===== config.mk =====
export PLATFORM = asap7
export DESIGN_NAME = counter_down_sync_16
export DESIGN_NICKNAME = d
export VERILOG_FILES = /design/src/rtl/counter_down_sync_16_pkg.sv /design/src/rtl/counter_down_sync_16_tick_prescaler.sv /design/src/rtl/counter_down_sync_16.sv
export SDC_FILE = /design/constraint.sdc
export NUM_CORES = 1
export LEC_CHECK = 0
export BUFFER_PORTS_ARGS = -buffer_cell BUFx3_ASAP7_75t_R
export CELL_PAD_IN_SITES_DETAIL_PLACEMENT = 1
export CELL_PAD_IN_SITES_GLOBAL_PLACEMENT = 1
export CORE_ASPECT_RATIO = 1.2
export CORE_UTILIZATION = 30
export CORNER = BC
export DETAILED_ROUTE_END_ITERATION = 10
export HOLD_SLACK_MARGIN = 5.0
export PLACE_DENSITY_LB_ADDON = 0.1
export SLEW_MARGIN = 5
export SYNTH_ARGS = -nofsm -noshare
export SYNTH_HDL_FRONTEND = slang
export SYNTH_SLANG_ARGS = --single-unit

===== constraint.sdc =====
# times in ps, capacitances in fF
create_clock -name clk_i -period 270 [get_ports clk_i]
set_clock_uncertainty 20 [all_clocks]
set_input_delay 27 -clock clk_i [delete_from_list [all_inputs] [get_ports clk_i]]
set_output_delay 27 -clock clk_i [all_outputs]
set_load 3 [all_outputs]

===== src/rtl/counter_down_sync_16_pkg.sv =====
// -----------------------------------------------------------------------------
// counter_down_sync_16_pkg
// Shared definitions for the counter library: default counter and prescaler
// widths (common to the up- and down-counter family) and the IDLE/RUN state
// encoding used by the loadable counters.
// -----------------------------------------------------------------------------
package counter_down_sync_16_pkg;

    localparam int unsigned CNT_WIDTH_DEFAULT  = 16;
    localparam int unsigned PRESCALE_W_DEFAULT = 8;

    typedef enum logic [0:0] {
        ST_IDLE = 1'b0,
        ST_RUN  = 1'b1
    } cnt_state_e;

endpackage : counter_down_sync_16_pkg


===== src/rtl/counter_down_sync_16_tick_prescaler.sv =====
// -----------------------------------------------------------------------------
// tick_prescaler
// Divides enabled cycles by P+1: tick_o is high on the enabled cycle in which
// the internal count equals prescale_i, and the count then wraps to zero.
// A low enable_i freezes the count. clear_i forces the count back to zero.
//
// Ports:
//   clk_i       clock, all logic on the rising edge
//   reset_i     synchronous active-high reset
//   clear_i     synchronous clear of the prescale count
//   enable_i    count enable
//   prescale_i  divider value P (tick every P+1 enabled cycles)
//   tick_o      tick strobe, valid in the same cycle as the matching count
// -----------------------------------------------------------------------------
module tick_prescaler
    import counter_down_sync_16_pkg::*;
#(
    parameter int unsigned PRESCALE_W = PRESCALE_W_DEFAULT
) (
    input  logic                  clk_i,
    input  logic                  reset_i,
    input  logic                  clear_i,
    input  logic                  enable_i,
    input  logic [PRESCALE_W-1:0] prescale_i,
    output logic                  tick_o
);

    localparam logic [PRESCALE_W-1:0] PCNT_ZERO = {PRESCALE_W{1'b0}};
    localparam logic [PRESCALE_W-1:0] PCNT_ONE  = PRESCALE_W'(1'b1);

    logic [PRESCALE_W-1:0] pcnt_q;
    logic [PRESCALE_W-1:0] pcnt_d;
    logic                  tick_s;

    // Next prescale count and tick decode.
    always_comb begin
        pcnt_d = pcnt_q;
        tick_s = 1'b0;
        if (clear_i) begin
            pcnt_d = PCNT_ZERO;
        end else if (enable_i) begin
            if (pcnt_q == prescale_i) begin
                tick_s = 1'b1;
                pcnt_d = PCNT_ZERO;
            end else begin
                pcnt_d = pcnt_q + PCNT_ONE;
            end
        end else begin
            pcnt_d = pcnt_q;
        end
    end

    // Prescale count register.
    always_ff @(posedge clk_i) begin
        if (reset_i) begin
            pcnt_q <= PCNT_ZERO;
        end else begin
            pcnt_q <= pcnt_d;
        end
    end

    assign tick_o = tick_s;

endmodule : tick_prescaler


===== src/rtl/counter_down_sync_16.sv =====
// -----------------------------------------------------------------------------
// counter_down_sync_16
// Loadable down counter / timer. A start value is accepted through a
// valid/ready handshake while IDLE; in RUN the count decrements on each
// prescaled tick. A tick at zero is the terminal tick: tc_o pulses for one
// cycle afterwards and the counter either reloads (periodic) or stops in IDLE
// holding zero (one-shot). abort_i returns to IDLE, holding the count and
// suppressing any coincident terminal pulse.
//
// Ports:
//   clk_i         clock, all logic on the rising edge
//   reset_i       synchronous active-high reset (priority over everything)
//   load_valid_i  load request
//   load_ready_o  load can be accepted (IDLE)
//   load_value_i  start/reload value, sampled on acceptance
//   periodic_i    1: reload at terminal, 0: one-shot; sampled on acceptance
//   prescale_i    tick divider P, sampled on acceptance
//   enable_i      count enable; low freezes prescaler and count
//   abort_i       stop counting and return to IDLE
//   q_o           current count
//   busy_o        counting (RUN)
//   tc_o          one-cycle terminal-count pulse
// -----------------------------------------------------------------------------
module counter_down_sync_16
    import counter_down_sync_16_pkg::*;
#(
    parameter int unsigned WIDTH      = CNT_WIDTH_DEFAULT,
    parameter int unsigned PRESCALE_W = PRESCALE_W_DEFAULT
) (
    input  logic                  clk_i,
    input  logic                  reset_i,
    input  logic                  load_valid_i,
    output logic                  load_ready_o,
    input  logic [WIDTH-1:0]      load_value_i,
    input  logic                  periodic_i,
    input  logic [PRESCALE_W-1:0] prescale_i,
    input  logic                  enable_i,
    input  logic                  abort_i,
    output logic [WIDTH-1:0]      q_o,
    output logic                  busy_o,
    output logic                  tc_o
);

    localparam logic [WIDTH-1:0]      Q_ZERO  = {WIDTH{1'b0}};
    localparam logic [WIDTH-1:0]      Q_ONE   = WIDTH'(1'b1);
    localparam logic [PRESCALE_W-1:0] PS_ZERO = {PRESCALE_W{1'b0}};

    cnt_state_e            state_q,    state_d;
    logic [WIDTH-1:0]      q_q,        q_d;
    logic [WIDTH-1:0]      reload_q,   reload_d;
    logic                  periodic_q, periodic_d;
    logic [PRESCALE_W-1:0] prescale_q, prescale_d;
    logic                  tc_q,       tc_d;

    logic                  load_accept_s;
    logic                  pre_enable_s;
    logic                  tick_s;

    assign load_accept_s = load_valid_i & (state_q == ST_IDLE);
    assign pre_enable_s  = enable_i & (state_q == ST_RUN);

    tick_prescaler #(
        .PRESCALE_W (PRESCALE_W)
    ) u_tick_prescaler (
        .clk_i      (clk_i),
        .reset_i    (reset_i),
        .clear_i    (load_accept_s),
        .enable_i   (pre_enable_s),
        .prescale_i (prescale_q),
        .tick_o     (tick_s)
    );

    // Next-state, count and terminal-pulse logic.
    always_comb begin
        state_d    = state_q;
        q_d        = q_q;
        reload_d   = reload_q;
        periodic_d = periodic_q;
        prescale_d = prescale_q;
        tc_d       = 1'b0;
        case (state_q)
            ST_IDLE: begin
                if (load_valid_i) begin
                    q_d        = load_value_i;
                    reload_d   = load_value_i;
                    periodic_d = periodic_i;
                    prescale_d = prescale_i;
                    state_d    = ST_RUN;
                end else begin
                    state_d    = ST_IDLE;
                end
            end
            ST_RUN: begin
                // Abort outranks a coincident tick, so no tc and Q holds.
                if (abort_i) begin
                    state_d = ST_IDLE;
                end else if (tick_s) begin
                    if (q_q != Q_ZERO) begin
                        q_d = q_q - Q_ONE;
                    end else begin
                        tc_d = 1'b1;
                        if (periodic_q) begin
                            q_d = reload_q;
                        end else begin
                            state_d = ST_IDLE;
                        end
                    end
                end else begin
                    state_d = ST_RUN;
                end
            end
            default: begin
                state_d = ST_IDLE;
            end
        endcase
    end

    // State, count, captured-configuration and tc registers.
    always_ff @(posedge clk_i) begin
        if (reset_i) begin
            state_q    <= ST_IDLE;
            q_q        <= Q_ZERO;
            reload_q   <= Q_ZERO;
            periodic_q <= 1'b0;
            prescale_q <= PS_ZERO;
            tc_q       <= 1'b0;
        end else begin
            state_q    <= state_d;
            q_q        <= q_d;
            reload_q   <= reload_d;
            periodic_q <= periodic_d;
            prescale_q <= prescale_d;
            tc_q       <= tc_d;
        end
    end

    // Handshake/status decode straight from the state register.
    assign load_ready_o = (state_q == ST_IDLE);
    assign busy_o       = (state_q == ST_RUN);
    assign q_o          = q_q;
    assign tc_o         = tc_q;

endmodule : counter_down_sync_16


==> results.txt, run 1 <==
----------------------------------------------------
[Critical path]
  Critical path's largest stage delay ... 51 ps
  Type of element capturing the critical path ... flip-flop
  Kind of cell adding the most delay to the critical path ... simple AND/OR/NAND/NOR gates
  Reg2reg setup slack ... 16 ps
  Highest net fanout along the worst path ... 8
  Critical Path AT ... 266 ps
  Cell with the biggest individual delay on the critical path ... DFFHQNx1_ASAP7_75t_R
  Worst setup path startpoint ... q_o[3]
  Buffering stage count on the worst path with inverters included ... 1
  Crit path to ... q_o[11]
  Number of cells on the critical path ... 7
  Type of the worst setup path ... flip-flop to flip-flop
  Critical path's most frequent cell ... AND5x2_ASAP7_75t_R
  R2r endpoint ... q_o[11]
  Required time reported for the critical path endpoint ... 282 ps
  Startpoint types ... flip-flop
  RR Startpoint ... q_o[3]
  Worst-path cell chain ... AND5x2 > AND4x2 > NAND2x1 > AND5x2 > BUFx3 > OA22x2 > AOI221x1
  Number of cells on the worst reg-to-reg path ... 7

[STA]
  Min Hold Slack ... 6.410 ps
  Final-report setup violation count ... 0
  Final hold violation count ... 0
  Tcrit/Tclk final ... 0.9412
  Maximum frequency from static timing analysis ... 3935 MHz
  Headroom to the max-slew limit ... 0.7843
  Actual slew at the worst max-slew pin ... 69.01 ps
  Final critical delay including setup and external delays ... 254.1 ps
  Unrepaired setup endpoints after global routing ... false
  Setup total negative slack ... 0 ps
  Final Max Tran Viols ... 0

[Route]
  Antenna-violating nets left ... 0
  Ratio of routed vias to standard cells ... 6.225
  Detailed Route WL ... 1071 um
  DRC ... 0
  Total via count in the routed design ... 3,343
  Per-cell routed wire length ... 1.994 um
  Total iterations of the first detailed-routing run ... 3
  First DRT Iteration DRCs ... 25

[GRT]
  GRT Overall Usage ... 0.07229
  Routing usage on M3 ... 0.1661
  Vias in the first global route ... 3,397
  M2 track demand over resource in global routing ... 0.1425
  GRT Residual Overflow ... 0
  First-pass GRT wire length ... 1670 um
  Busiest metal layer after global routing ... M3
  M4 routing resource usage after global routing ... 0.01930
  Largest net degree at the start of global routing ... 28

[Clocking]
  TritonCTS clock tree ... built
  Number of buffers created by CTS ... 5
  Count of clock tree sinks ... 51
  Total setup buffers inserted after CTS ... 0
  Cell at the root of the clock tree ... BUFx4_ASAP7_75t_R
  Clock insertion delay at the later pin of the skew report ... 45 ps
  Post-CTS resize count ... 0
  Cts hold-fix bufs ... 90
  Deepest clock path buffer count ... 2
  H-tree levels ... 2
  Clk pin slew, worst setup/hold paths ... 22 ps

[Die]
  Overall die width ... 12.59 um
  Core region area ... 130.8 um^2
  Die ar. ... 185.1 um^2
  Site Rows ... 46
  Starting utilization of the core area ... 0.3087
  Die boundary height ... 14.71 um
  Number of I/O pins ... 49

[Finish]
  Ant. Diodes ... 0
  End-of-flow core utilization ... 0.4169
  # nets final ... 475
  Syn-to-layout area delta ... 35.07%
  Final Cell Area ... 54.53 um^2
  Filler Cells Inserted ... 873
  Share of post-route cells with drive strength above 1 ... 0.5213

[Placed design]
  Port bufs ... 48
  Standard cell area after detailed placement ... 47.24 um^2
  Half-perimeter wire length of the detailed placement result ... 720.5 um
  Placer Congestion ... 0.5292

[Synth]
  Synth cell types ... 38
  Primary flip-flop cell chosen by synthesis mapping ... DFFHQNx1_ASAP7_75t_R
  Syn Inst Count ... 298
  Synth async-reset ratio ... 0
  Total number of yosys warnings ... 1
  Syn_area_per_cell ... 0.1355 um^2
  Sequential area share after synthesis ... 0.3684
  Post-synthesis cell area ... 40.37 um^2
  Synthesis-stage register bit count ... 51
  Net count of the mapped netlist ... 328

[Power]
  Relative contribution of combinational cells to total power ... 0.344
  Total power ... 718.3 uW
  Flop pwr share ... 0.450
  Net switching power of the design ... 219.5 uW
  Worst supply voltage drop on vdd ... 3562 uV
  Reported leakage power ... 0.03334 uW
  Power Internal ... 498.7 uW
  Share of power burned in the clock network ... 0.206
  PD cells ... 13,170 nW/um^2
  Net switching fraction of the power ... 0.3056

[Outcome]
  Run status ... finished, final reports clean

[Worst hold path]
  Type of the most critical hold path ... primary input to flip-flop

[Flow run]
  Total of max-cap violations ... 0

----------------------------------------------------
==> layer usage <==
layer	routed length, um	part of all wire
M2	416	0.39
M3	580	0.54
M4	46	0.043
M5	28	0.026
M6	0	0
M7	0	0
==> synth_stat cells (all sizes together) (5+ instances only) <==
cell,n,area (um^2)
OR3,9,0.9623
AND4,7,0.8165
OA211,9,1.050
XOR2,5,0.8019
AO22,26,3.412
INV,49,2.143
AND2,9,0.8456
OA21,10,1.021
DFFHQN,51,14.87
NAND2,18,1.575
XNOR2,12,1.925
BUF,16,1.502
AND3,20,1.750
AO21,15,1.312
AOI221,5,1.021
==> cells in the final DEF (no fill, tap or decap), drive strengths merged, types with 5 or more instances in the layout <==
master,Yosys,routed
AO22,26,26
AND2,9,9
XNOR2,12,12
NAND2,18,18
AND3,20,20
OR3,9,9
AO21,15,15
INV,49,50
AOI221,5,5
BUF,16,162
OA21,10,10
OA211,9,9
XOR2,5,5
DFFHQN,51,51
AND4,7,7
==> final cells by class <==
class	instances	area, um^2	area share
flip-flops and latches	51	14.87	0.2727
well taps	92	2.683	0.04920
clock inverters	1	0.07290	0.001337
clock buffers	6	0.5832	0.01070
multi-input cells	182	21.86	0.4008
inverters	49	2.143	0.03930
repair buffers	156	12.32	0.2259
==> registers in the layout, summed over array words and instances (netlist names) <==
signal                   flops
reload_q                    16
periodic_q                   1
tc_o                         1
prescale_q                   8
q_o                         16
busy_o                       1
u_tick_prescaler.pcnt_q      8
==> power groups by stage <==
| stage | Combinational (uW) | Sequential, uW | Clock [uW] |
|---|---|---|---|
| global route | 258 | 324 | 158 |
| finish | 247 | 323 | 148 |
| detailed placement | 216 | 334 | 0 |
| global placement | 216 | 334 | 0 |
| CTS | 248 | 323 | 151 |
| floorplan | 160 | 336 | 0 |
==> tightest hold or removal path, stage by stage <==
cell                 delay, ps
BUFx2_ASAP7_75t_R           10
BUFx3_ASAP7_75t_R           12
BUFx2_ASAP7_75t_R           24
OAI22x1_ASAP7_75t_R         10
==> how the worst min path moves through the flow <==
| stage | startpoint | endpoint | slack [ps] | cells past startpoint |
|---|---|---|---|---|
| after detailed placement | prescale_i[4] | prescale_q[4] | 21 | 2 |
| after CTS | prescale_i[4] | prescale_q[4] | 5 | 5 |
| after floorplan | periodic_i | periodic_q | 10 | 1 |
| final | reset_i | busy_o | 6 | 4 |
| after global placement | prescale_i[4] | prescale_q[4] | 20 | 2 |
| after global routing | prescale_i[7] | prescale_q[7] | 5 | 5 |
==> cells by family (layout without fill, tap and decap cells) <==
| family | after synthesis | in the layout | synth area share |
|---|---|---|---|
| compound gates | 86 | 86 | 0.2752 |
| xor+xnor | 17 | 17 | 0.06753 |
| buf+inv | 65 | 212 | 0.09029 |
| flops | 51 | 51 | 0.3684 |
| simple gates | 79 | 79 | 0.1986 |
==> stage by stage <==
stage	instances	setup WS, ps
4_1_cts	536	17.36
5_1_grt	537	11.35
3_3_place_gp	439	19.85
2_1_floorplan	298	19.82
6_report	537	15.89
3_5_place_dp	439	16.87
No activity file was read; power rests on OpenSTA's default activity.
==> inputs of run 2 (changes only) <==
--- a/config.mk
+++ b/config.mk
@@ -6,14 +6,17 @@
 export NUM_CORES = 1
 export LEC_CHECK = 0
 export BUFFER_PORTS_ARGS = -buffer_cell BUFx3_ASAP7_75t_R
+export CAP_MARGIN = 40
 export CELL_PAD_IN_SITES_DETAIL_PLACEMENT = 1
 export CELL_PAD_IN_SITES_GLOBAL_PLACEMENT = 1
 export CORE_ASPECT_RATIO = 1.2
 export CORE_UTILIZATION = 30
 export CORNER = BC
 export DETAILED_ROUTE_END_ITERATION = 10
+export GPL_TIMING_DRIVEN = 0
 export HOLD_SLACK_MARGIN = 5.0
 export PLACE_DENSITY_LB_ADDON = 0.1
+export SETUP_SLACK_MARGIN = 20.0
 export SLEW_MARGIN = 5
 export SYNTH_ARGS = -nofsm -noshare
 export SYNTH_HDL_FRONTEND = slang
==> results.txt, run 2 (synthesis gave the netlist of run 1 again) <==
----------------------------------------------------
[Outcome]
  Run status ... finished, final reports clean

[Finish]
  Commonest cells after routing, fill and taps aside ... 106 x BUFx2_ASAP7_75t_R, 58 x BUFx3_ASAP7_75t_R, 50 x DFFHQNx1_ASAP7_75t_R, 48 x INVx1_ASAP7_75t_R, 26 x AO22x1_ASAP7_75t_R
  Leading cell type in the layout, fill and taps excluded ... BUFx2_ASAP7_75t_R
  Filler Cells Inserted ... 881 (+0.92%)
  Share of post-route cells with drive strength above 1 ... 0.5403 (+0.01896)
  End-of-flow core utilization ... 0.4305 (+0.01360)
  Syn-to-layout area delta ... 39.47%
  Ant. Diodes ... 0 (unchanged)
  # nets final ... 488 (+2.7%)
  Final Cell Area ... 56.31 um^2 (+3.3%)

[Power]
  Reported leakage power ... 0.03482 uW (+4.4%)
  Worst supply voltage drop on vdd ... 7047 uV (+98%)
  Total power ... 788.1 uW (+9.7%)
  PD cells ... 14,000 nW/um^2 (+6.2%)

[GRT]
  Routing usage on M3 ... 0.1626 (-0.003478)
  M2 track demand over resource in global routing ... 0.1373 (-0.005131)
  GRT Overall Usage ... 0.07111 (-0.001181)
  Vias in the first global route ... 3,478 (+2.4%)
  Busiest metal layer after global routing ... M3
  GRT Residual Overflow ... 0 (unchanged)
  First-pass GRT wire length ... 1666 um (-0.24%)
  Largest net degree at the start of global routing ... 16 (-43%)
  M4 routing resource usage after global routing ... 0.02078 (+0.001484)

[Placed design]
  Placer Congestion ... 0.5160 (-2.5%)
  Half-perimeter wire length of the detailed placement result ... 728.6 um (+1.1%)
  Standard cell area after detailed placement ... 47.25 um^2 (about the same)
  Port bufs ... 48 (unchanged)

[Die]
  Overall die width ... 12.59 um (unchanged)
  Die ar. ... 185.1 um^2 (unchanged)
  Site Rows ... 46 (unchanged)
  Starting utilization of the core area ... 0.3087 (unchanged)
  Number of I/O pins ... 49 (unchanged)
  Die boundary height ... 14.71 um (unchanged)
  Core region area ... 130.8 um^2 (unchanged)

[Clocking]
  Cell at the root of the clock tree ... BUFx4_ASAP7_75t_R
  H-tree levels ... 2 (unchanged)
  Count of clock tree sinks ... 51 (unchanged)
  Clk pin slew, worst setup/hold paths ... 23 ps (about the same)
  Number of buffers created by CTS ... 5 (unchanged)
  Clock insertion delay at the later pin of the skew report ... 46 ps (about the same)
  Deepest clock path buffer count ... 2 (unchanged)
  TritonCTS clock tree ... built

[STA]
  Headroom to the max-slew limit ... 0.8296 (+0.04527)
  Setup total negative slack ... 0 ps (unchanged)
  Actual slew at the worst max-slew pin ... 54.53 ps (-14.49 ps)
  Tcrit/Tclk final ... 0.8992 (-0.04195)
  Final critical delay including setup and external delays ... 242.8 ps (-11.33 ps)
  Final-report setup violation count ... 0 (unchanged)
  Unrepaired setup endpoints after global routing ... false
  Final Max Tran Viols ... 0 (unchanged)
  Final hold violation count ... 0 (unchanged)
  Maximum frequency from static timing analysis ... 4119 MHz (+4.7%)

[Worst hold path]
  Type of the most critical hold path ... primary input to flip-flop

[Route]
  Per-cell routed wire length ... 1.938 um (-2.8%)
  DRC ... 0 (unchanged)
  Total iterations of the first detailed-routing run ... 3 (unchanged)
  Ratio of routed vias to standard cells ... 6.002 (-3.6%)
  First DRT Iteration DRCs ... 39 (+56%)
  Total via count in the routed design ... 3,307 (-1.1%)
  Antenna-violating nets left ... 0 (unchanged)
  Detailed Route WL ... 1068 um (-0.28%)

[Critical path]
  Required time reported for the critical path endpoint ... 282 ps (about the same)
  Type of element capturing the critical path ... flip-flop
  Critical Path AT ... 255 ps (-11 ps)
  Startpoint types ... flip-flop
  Highest net fanout along the worst path ... 10 (+2)
  Type of the worst setup path ... flip-flop to flip-flop

[Flow run]
  Total of max-cap violations ... 0 (unchanged)

----------------------------------------------------
[run 2: layer usage]
metal / wire (um) / vias to the layer above
M1: - / 1374
M2: 415 / 1806
M3: 576 / 94
M4: 40 / 33
M5: 35 / 0
M6: 0 / 0
M7: 0 / -
[run 2: path summary, 6_finish.rpt]
| kind | startpoint | to | slack (ps) | cells after the start |
|---|---|---|---|---|
| min | periodic_i | periodic_q | 6 | 5 |
| min reg2reg | u_tick_prescaler.pcnt_q[6] | u_tick_prescaler.pcnt_q[6] | 30 | 2 |
| max reg2reg | q_o[0] | q_o[8] | 27 | 7 |
| max | q_o[0] | q_o[8] | 27 | 7 |
[run 2: cell type report]
cell class	instances	area, um^2	share of cell area
Sequential cell	51	14.89	0.2644
Timing Repair Buffer	152	11.90	0.2113
Buffer	16	1.516	0.02693
Inverter	49	2.158	0.03832
Multi-Input combinational cell	183	21.99	0.3905
Clock buffer	8	1.181	0.02097
Tap cell	92	2.683	0.04764
[run 2: critical path: stages, from the launching register on]
cell,delay (ps)
DFFHQNx2_ASAP7_75t_R,49
AND5x2_ASAP7_75t_R,29
AND4x2_ASAP7_75t_R,19
AND2x2_ASAP7_75t_R,15
OR5x2_ASAP7_75t_R,47
AND2x4_ASAP7_75t_R,20
BUFx6f_ASAP7_75t_R,17
AOI221x1_ASAP7_75t_R,12
[run 2: where the power goes]
part / internal [uW] / leakage, uW / total [uW] / switching [uW]
clock: 112 / 0.00101 / 211 / 99.6
sequential: 309 / 0.00833 / 326 / 17.0
combinational: 144 / 0.0255 / 251 / 107
[run 2: stage by stage]
step,setup WS [ps],std cells,hold slack (ps)
2_1_floorplan,21.15,298,9.601
3_3_place_gp,1.777,438,20.35
3_5_place_dp,2.021,438,20.53
4_1_cts,22.28,547,5.419
5_1_grt,20.54,551,5.027
6_report,27.21,551,6.180
[run 2: timing repair]
action | 4_1_cts | 5_1_grt
setup endpoints to repair | 16 | 11
gates cloned | 0 | 1
hold endpoints to repair | 46 | 1
hold buffers | 95 | 1
pin swaps | 1 | 2
resized for setup | 2 | 2
setup buffers | 6 | 2
